File: src/rtl/wav_ctrl_pkg.sv
// wav_ctrl_pkg: shared state encoding and size defaults for the record/playback controller
package wav_ctrl_pkg;
  localparam int ADDR_W_DEF = 20;
  localparam int DATA_W_DEF = 16;
  localparam int MAX_SAMPLES_DEF = 2**ADDR_W_DEF - 1;
  typedef enum logic [1:0] {IDLE = 2'd0, RECORD = 2'd1, FLUSH = 2'd2, PLAY = 2'd3} state_t;
endpackage

File: src/rtl/wav_req_slot.sv
// wav_req_slot: single-entry request holder with pending bit and sticky drop flag
// Ports: clock_50M/reset (async, active-high); load offers din; ack retires the held entry;
// clr_drop clears the sticky drop flag; pend/data describe the held entry.
// CHAIN lets a load coinciding with ack refill the slot in the same cycle.
module wav_req_slot import wav_ctrl_pkg::*; #(
  parameter int W = DATA_W_DEF,
  parameter bit CHAIN = 1'b1
) (
  input  logic         clock_50M,
  input  logic         reset,
  input  logic         load,
  input  logic         ack,
  input  logic         clr_drop,
  input  logic [W-1:0] din,
  output logic         pend,
  output logic [W-1:0] data,
  output logic         drop
);
  logic take;
  assign take = load && (!pend || (CHAIN && ack));
  always_ff @(posedge clock_50M or posedge reset) begin
    if (reset) begin
      pend <= 1'b0;
      data <= '0;
      drop <= 1'b0;
    end else begin
      pend <= take || (pend && !ack);
      if (take) data <= din;
      drop <= !clr_drop && (drop || (load && !take));
    end
  end
endmodule

File: src/rtl/wav_record_ctrl.sv
// wav_record_ctrl: record/playback scheduler owning the single-port sample memory
// Ports: clock_50M, reset (async, active-high); start_rec/start_play/stop command pulses;
// wav_wren/wav_in_data capture strobe; mem_wr_* and mem_rd_* req/ack memory ports;
// play_req/play_data/play_valid DAC side; record_en, rec_len, busy, overflow, underrun status.
// Define WAV_LOOP_PLAY_EN to make playback wrap to sample 0 until stop.
module wav_record_ctrl import wav_ctrl_pkg::*; #(
  parameter int ADDR_W = ADDR_W_DEF,
  parameter int DATA_W = DATA_W_DEF,
  parameter int MAX_SAMPLES = 2**ADDR_W - 1
) (
  input  logic              clock_50M,
  input  logic              reset,
  input  logic              start_rec,
  input  logic              start_play,
  input  logic              stop,
  input  logic              wav_wren,
  input  logic [DATA_W-1:0] wav_in_data,
  output logic              record_en,
  output logic              mem_wr_req,
  output logic [ADDR_W-1:0] mem_wr_addr,
  output logic [DATA_W-1:0] mem_wr_data,
  input  logic              mem_wr_ack,
  output logic              mem_rd_req,
  output logic [ADDR_W-1:0] mem_rd_addr,
  input  logic              mem_rd_ack,
  input  logic [DATA_W-1:0] mem_rd_data,
  input  logic              play_req,
  output logic [DATA_W-1:0] play_data,
  output logic              play_valid,
  output logic [ADDR_W-1:0] rec_len,
  output logic              busy,
  output logic              overflow,
  output logic              underrun
);
`ifdef WAV_LOOP_PLAY_EN
  localparam bit LOOP = 1'b1;
`else
  localparam bit LOOP = 1'b0;
`endif
  localparam logic [ADDR_W-1:0] MAX_ADDR = ADDR_W'(MAX_SAMPLES);
  state_t state, nxt;
  logic [ADDR_W-1:0] wr_addr, rd_addr;
  logic wr_pend, rd_pend, wr_ack, rd_ack, rec_exit, last, from_rec, play_ok, rd_take;
  assign wr_ack = mem_wr_ack && wr_pend;
  assign rd_ack = mem_rd_ack && rd_pend;
  assign rec_exit = stop || wr_addr == MAX_ADDR;
  assign last = ADDR_W'(rd_addr + 1'b1) == rec_len;
  assign play_ok = state == IDLE && !start_rec && start_play && rec_len != '0;
  // a stop in the same cycle as the read ack discards that sample
  assign rd_take = state == PLAY && rd_ack && !stop;
  assign record_en = state == RECORD;
  assign busy = state != IDLE;
  assign mem_wr_req = wr_pend;
  assign mem_rd_req = rd_pend;
  assign mem_wr_addr = wr_addr;
  wav_req_slot #(.W(DATA_W), .CHAIN(1'b1)) u_wr (
    .clock_50M(clock_50M), .reset(reset),
    .load(state == RECORD && wav_wren && !rec_exit), .ack(wr_ack),
    .clr_drop(state == IDLE && start_rec), .din(wav_in_data),
    .pend(wr_pend), .data(mem_wr_data), .drop(overflow)
  );
  // read slot holds the request address; a play_req with a read outstanding is never queued
  wav_req_slot #(.W(ADDR_W), .CHAIN(1'b0)) u_rd (
    .clock_50M(clock_50M), .reset(reset),
    .load(state == PLAY && play_req && !stop), .ack(rd_ack),
    .clr_drop(play_ok), .din(rd_addr),
    .pend(rd_pend), .data(mem_rd_addr), .drop(underrun)
  );
  always_comb begin
    nxt = state;
    case (state)
      IDLE:    nxt = start_rec ? RECORD : play_ok ? PLAY : IDLE;
      RECORD:  nxt = rec_exit ? FLUSH : RECORD;
      FLUSH:   nxt = (wr_pend || rd_pend) ? FLUSH : IDLE;
      default: nxt = stop ? FLUSH : (rd_ack && last && !LOOP) ? IDLE : PLAY;
    endcase
  end
  always_ff @(posedge clock_50M or posedge reset) begin
    if (reset) begin
      state <= IDLE;
      wr_addr <= '0;
      rd_addr <= '0;
      rec_len <= '0;
      from_rec <= 1'b0;
      play_data <= '0;
      play_valid <= 1'b0;
    end else begin
      state <= nxt;
      if (state == IDLE && start_rec) wr_addr <= '0;
      else if (wr_ack) wr_addr <= wr_addr + 1'b1;
      if (play_ok) rd_addr <= '0;
      else if (rd_ack) rd_addr <= (LOOP && last) ? '0 : rd_addr + 1'b1;
      // FLUSH remembers whether it was entered from RECORD so only a take updates rec_len
      if (state != FLUSH) from_rec <= state == RECORD;
      if (state == FLUSH && nxt == IDLE && from_rec) rec_len <= wr_addr;
      if (rd_take) play_data <= mem_rd_data;
      play_valid <= rd_take;
    end
  end
endmodule

File: config.mk
export PLATFORM = asap7
export DESIGN_NAME = wav_record_ctrl
export DESIGN_NICKNAME = d
export VERILOG_FILES = /design/src/rtl/wav_ctrl_pkg.sv /design/src/rtl/wav_req_slot.sv /design/src/rtl/wav_record_ctrl.sv
export SDC_FILE = /design/constraint.sdc
export NUM_CORES = 1
export LEC_CHECK = 0
export ABC_AREA = 0
export CORE_ASPECT_RATIO = 1.75
export CORE_MARGIN = 2.5
export CORE_UTILIZATION = 65
export CORNER = BC
export DETAILED_ROUTE_END_ITERATION = 10
export DONT_BUFFER_PORTS = 1
export MAX_ROUTING_LAYER = M5
export PLACE_DENSITY = 0.84
export SLEW_MARGIN = 30
export SYNTH_ARGS = -nofsm -noshare
export SYNTH_HDL_FRONTEND = slang
export SYNTH_SLANG_ARGS = --single-unit
File: constraint.sdc
# times in ps, capacitances in fF
create_clock -name clock_50M -period 780 [get_ports clock_50M]
set_input_delay 39 -clock clock_50M [delete_from_list [all_inputs] [get_ports clock_50M]]
set_output_delay 39 -clock clock_50M [all_outputs]
set_load 2 [all_outputs]
# Word-level counts from Yosys, hierarchy flattened
# Cells that the tools add are included.
[classes]
add_sub_neg = 2
n_reduce_logical = 47
n_eq_ne = 6
mux = 11
[op_table]
columns = ["cell", "n"]
rows = [
  ["two-way mux 20 bit", 4],
  ["adder 20 x 1 -> 20 bit, second input constant", 2],
  ["logical AND 1 bit", 23],
  ["== test 20 bit", 1],
  ["== test 20 bit, second input constant", 1],
  ["nonzero test 20 bit", 1],
  ["two-way mux 2 bit", 6],
  ["logical NOT 1 bit", 11],
  ["logical OR 1 bit", 7],
  ["one-hot mux 2 bit (3 select lines)", 1],
  ["nonzero test 2 bit", 3],
  ["== test 2 bit, second input constant", 2],
  ["logical NOT 2 bit", 2],
  ["== test 2 x 1 -> 1 bit, second input constant", 1],
  ["inequality test 2 bit, second input constant", 1],
]
[totals]
register_bits = 120
out_inout_bits = 99
inputBits = 41
word_cells = 79

# Logic depth before layout (Yosys ltp)
[logic_depth]
word_depth = 10
depth_mapped = 11
mapped_depth_nobuf = 7

# Hierarchy
# From an unflattened synthesis, not the netlist that was laid out.
[hier_totals]
hier_cells = 653
hier_area_um2 = 92.379
[modules_own_cells]
columns = ["mod", "seq_area_each_um2", "instances", "area_each_um2", "cells_per_inst"]
rows = [
  ["wav_record_ctrl", 30.326, 1, 66.674, 481],
  ["wav_req_slot (u_rd)", 8.340, 1, 14.113, 94],
  ["wav_req_slot (u_wr)", 6.823, 1, 11.591, 78],
]

# Worst setup path before layout
# Ideal clock, no wire load.
[synth_path]
path_kind = "reg2reg"
startpoint = "register rd_addr[2]"
endpoint = "register state[1]"
required_time_ps = 774.8
arrival_ps = 266.2
path_stages_with_launch = 10
setup_time_ps = 5.2
period_less_slack_ps = 271.4
path_slack_ps = 508.6
n_path_buf = 2
cell_sequence = "DFFASRHQNx1 OR4x1 BUFx6f OR3x1 BUFx6f OR3x2 AO33x2 OR4x1 OR4x1 OA21x2"
[synth_between]
elab_chain_cells = 6
[synth_lines]
columns = ["item", "line_no", "source"]
rows = [
  ["start, declared", "wav_record_ctrl.sv:42", "logic [ADDR_W-1:0] wr_addr, rd_addr;"],
  ["start signal, assigned", "wav_record_ctrl.sv:92", "else if (rd_ack) rd_addr <= (LOOP && last) ? '0 : rd_addr + 1'b1;"],
  ["adder 20 x 1 -> 20 bit", "wav_record_ctrl.sv:47", "assign last = ADDR_W'(rd_addr + 1'b1) == rec_len;"],
  ["== test 20 bit", "wav_record_ctrl.sv:47", ""],
  ["logical AND 1 bit", "wav_record_ctrl.sv:75", "default: nxt = stop ? FLUSH : (rd_ack && last && !LOOP) ? IDLE : PLAY;"],
  ["two-way mux 2 bit (2 in series)", "wav_record_ctrl.sv:75", ""],
  ["one-hot mux 2 bit (3 select lines)", "wav_record_ctrl.sv:71", "case (state)"],
  ["via nxt[1]", "wav_record_ctrl.sv:41", "state_t state, nxt;"],
  ["end signal, assigned", "wav_record_ctrl.sv:88", "state <= nxt;"],
  ["end, declared", "wav_record_ctrl.sv:41", ""],
]
# The timed path passes the listed nets, and every way through them passes these cells.
# A chain may end at the register's enable or synchronous reset.

# Final worst setup path
[layout_path]
startpoint = "register rd_addr[0]"
endpoint = "register state[1]"
# Same word-level chain as after synthesis.

==> metrics.cfg <==
[critical_path]
critPathMaxFanout=17
timing.setup.critical_path_class=reg2reg
worst_setup_end_kind=register
path_common_cell=OR4x1_ASAP7_75t_R
timing.critical_path.required_ps=836
critical_path.startpoint_type=register
critPathMaxStageDelay_ps=65
cp_data_arrival_time_ps=402
crit_cells=7
path_cells=OR4x1, OR3x1, OR3x2, AO33x2, OR4x1, OR4x1, OA21x2
worst-path-buf-inv=0
worst-r2r-cell-count=7
critical_path.top_delay_family=simple AND/OR/NAND/NOR gates
critical-path-slowest-cell=OR3x1_ASAP7_75t_R

[cts]
clkTransAtPathRegs_ps=13
clkLatencyLatePin_ps=62
cts_root_buf=BUFx4_ASAP7_75t_R
tritoncts=done
cts_made_buffers=17
tritoncts_sink_count=120
cts.path.max_buffers=2
postCtsSetupBuffers=0
htree_levels=4

[logic_synthesis]
proportion_of_register_bits_with_asynchronous_set_or_reset_after_synthesis_pct=100.0
synth.most_common_cell=DFFASRHQNx1_ASAP7_75t_R
netlist_area_um2=94.13
synth_cell_type_count=36
yosysSeqAreaShare_pct=48.33
synth.top_cells.by_area=DFFASRHQNx1_ASAP7_75t_R, OA21x2_ASAP7_75t_R, INVx1_ASAP7_75t_R
synth.ff_latch_count=120
synthDominantCellAreaShare_pct=48.33
yosys_warnings=1
synthesized_area_per_cell_um2=0.1405
syn-instance-count=670
synthTopCellsByCount=DFFASRHQNx1_ASAP7_75t_R, INVx1_ASAP7_75t_R, OA21x2_ASAP7_75t_R
synth_area_leader_cell=DFFASRHQNx1_ASAP7_75t_R
postSynth.topFlopCell=DFFASRHQNx1_ASAP7_75t_R

[timing]
setup_tns_ps=0
final.min_clock_period_ps=346.9
clock_skew_ps=4.119
worst_slew_pin_slew_ps=203.0
rsz0062_at_grt=no
fmaxAchievable_ghz=2.882
timing.final.setup_violations=0
relSlewSlack_pct=36.55
fin_worst_hold_slack_ps=2.615
slew_violations=0
timing.final.crit_share_pct=44.48
report.final.hold_viol_count=0

[global_routing]
largest_net_degree_at_the_start_of_global_routing=84
vias_in_the_first_global_route=6007
globalRoute.totalOverflow=0
grt.total_usage_pct=11.07
grt_pass1_wl_um=3192

[drt]
m3WireLength_um=1096
viasPerCell=6.951
post_route_m2_wirelength_um=604
routed_wire_length_per_instance_um=2.227
wl_um=2127
drt_first_pass_iters=6
remaining_drc_errors=0
remaining_antenna_violation_count_after_routing=0
num_vias=6638
detailroute.wirelength.m4_um=315
dr.first_iter.drc_count=174

[power]
overall_power_w=0.001083
total_leakage_power_nw=52.92
peakVddDrop_uv=3529
pwr_density_cell_mw_per_mm2=9825

[die]
rows=58
die_h_um=20.92
core_area_um2=141.2
initial_cell_density_of_the_core_pct=66.65
die_x_um=14.10
top_level_port_count=140
die_area_um2=294.9

[placement]
port-buffer-count=0
final_hpwl_dp_um=1600
gp_routability_congestion=0.6376
place.detailed.instances=864

[final_layout]
layout-drive-gt1-share_pct=30.75
finalNetCount=867
antenna-diode-count=0
area_delta_synth_final_pct=17.10
final_core_utilization_pct=78.05
post_layout_nonfiller_instances=955

[run]
max_cap_violations=0

[min_path]
holdPathStages=3
worst_hold_path_type=in2reg

[run_status]
outcome=completed

-- layout by cell type (no fill, tap or decap), types with 2 or more instances in the layout --
cell,instances
AND2x2_ASAP7_75t_R,18
AND3x1_ASAP7_75t_R,36
AND4x1_ASAP7_75t_R,3
AND5x1_ASAP7_75t_R,2
AO21x1_ASAP7_75t_R,23
AO221x1_ASAP7_75t_R,2
AO32x1_ASAP7_75t_R,2
BUFx10_ASAP7_75t_R,16
BUFx12_ASAP7_75t_R,2
BUFx16f_ASAP7_75t_R,2
BUFx2_ASAP7_75t_R,57
BUFx3_ASAP7_75t_R,2
CKINVDCx5p33_ASAP7_75t_R,4
DFFASRHQNx1_ASAP7_75t_R,120
INVx1_ASAP7_75t_R,111
INVx3_ASAP7_75t_R,3
INVx5_ASAP7_75t_R,6
NAND2x1_ASAP7_75t_R,55
NOR2x1_ASAP7_75t_R,10
OA211x2_ASAP7_75t_R,7
OA21x2_ASAP7_75t_R,80
OAI21x1_ASAP7_75t_R,19
OR2x2_ASAP7_75t_R,16
OR3x1_ASAP7_75t_R,49
OR3x2_ASAP7_75t_R,2
OR4x1_ASAP7_75t_R,17
OR5x1_ASAP7_75t_R,7
TIEHIx1_ASAP7_75t_R,120
XNOR2x2_ASAP7_75t_R,22
XOR2x2_ASAP7_75t_R,12
-- final timing paths --
check                                 from         endpoint  slack (ps)
max                             rd_addr[0]         state[1]         433
min                        wav_in_data[10]    u_wr.data[10]           3
max reg2reg                     rd_addr[0]         state[1]         433
min reg2reg                mem_wr_addr[12]  mem_wr_addr[13]          51
max in group asynchronous            reset     u_wr.data[9]         668
min in group asynchronous            reset      rec_len[16]          13
-- cell families after synthesis --
kind of cell	count (synthesis)	share of synthesized area, %
AO/OA/AOI/OAI	139	15.50
flip-flops	120	48.33
buffers and inverters	155	8.891
other	1	0.04647
AND/OR/NAND/NOR	220	21.25
XOR/XNOR	35	5.979
-- stage by stage --
stage | instance area (µm²) | worst slack (ps)
6_report | 110.2 | 433.1
5_1_grt | 110.2 | 429.2
4_1_cts | 109.2 | 437.9
3_5_place_dp | 99.46 | 440.4
3_3_place_gp | 99.45 | 444.3
2_1_floorplan | 99.33 | 508.6
-- area by class of cell --
class                   instances  area (µm²)
flip-flops and latches        120       45.49
multi-input cells             394       40.24
fillers                       622       31.00
tie cells                     120       5.249
repair buffers                 61       4.972
inverters                     112       4.928
clock buffers                  19       3.835
well taps                     116       3.383
clock inverters                13       2.129
-- state kept, by name (all words and copies together), names as in the netlist, 2 cells and up --
name / cells
mem_wr_addr: 20
play_data: 16
rd_addr: 20
rec_len: 20
state: 2
u_rd.data: 20
u_wr.data: 16
-- tightest hold or removal path: cells and delay by family --
| kind | cells | cell delay [ps] |
|---|---|---|
| buf+inv | 2 | 23 |
| compound gates | 1 | 15 |
-- per-layer routing --
layer  global-route usage (%)  part of all wire [%]  up-vias
M7                          -                     0        -
M6                          -                     0        0
M5                      3.117                   5.2        0
M4                      4.887                    15       90
M3                      18.42                    52      564
M2                      14.92                    28     3609
M1                          -                     -     2375
-- repair_timing --
item,4_1_cts,5_1_grt
endpoints found under the setup margin,0,0
hold buffers,52,5
resized for setup,0,0
endpoints found under the hold margin,37,44
-- where the power goes --
group,internal (W),switching (W)
combinational,0.000208,0.000222
clock,0.000151,0.000114
sequential,0.000322,0.0000667
Note: power is estimated with default switching activity, not from simulation.
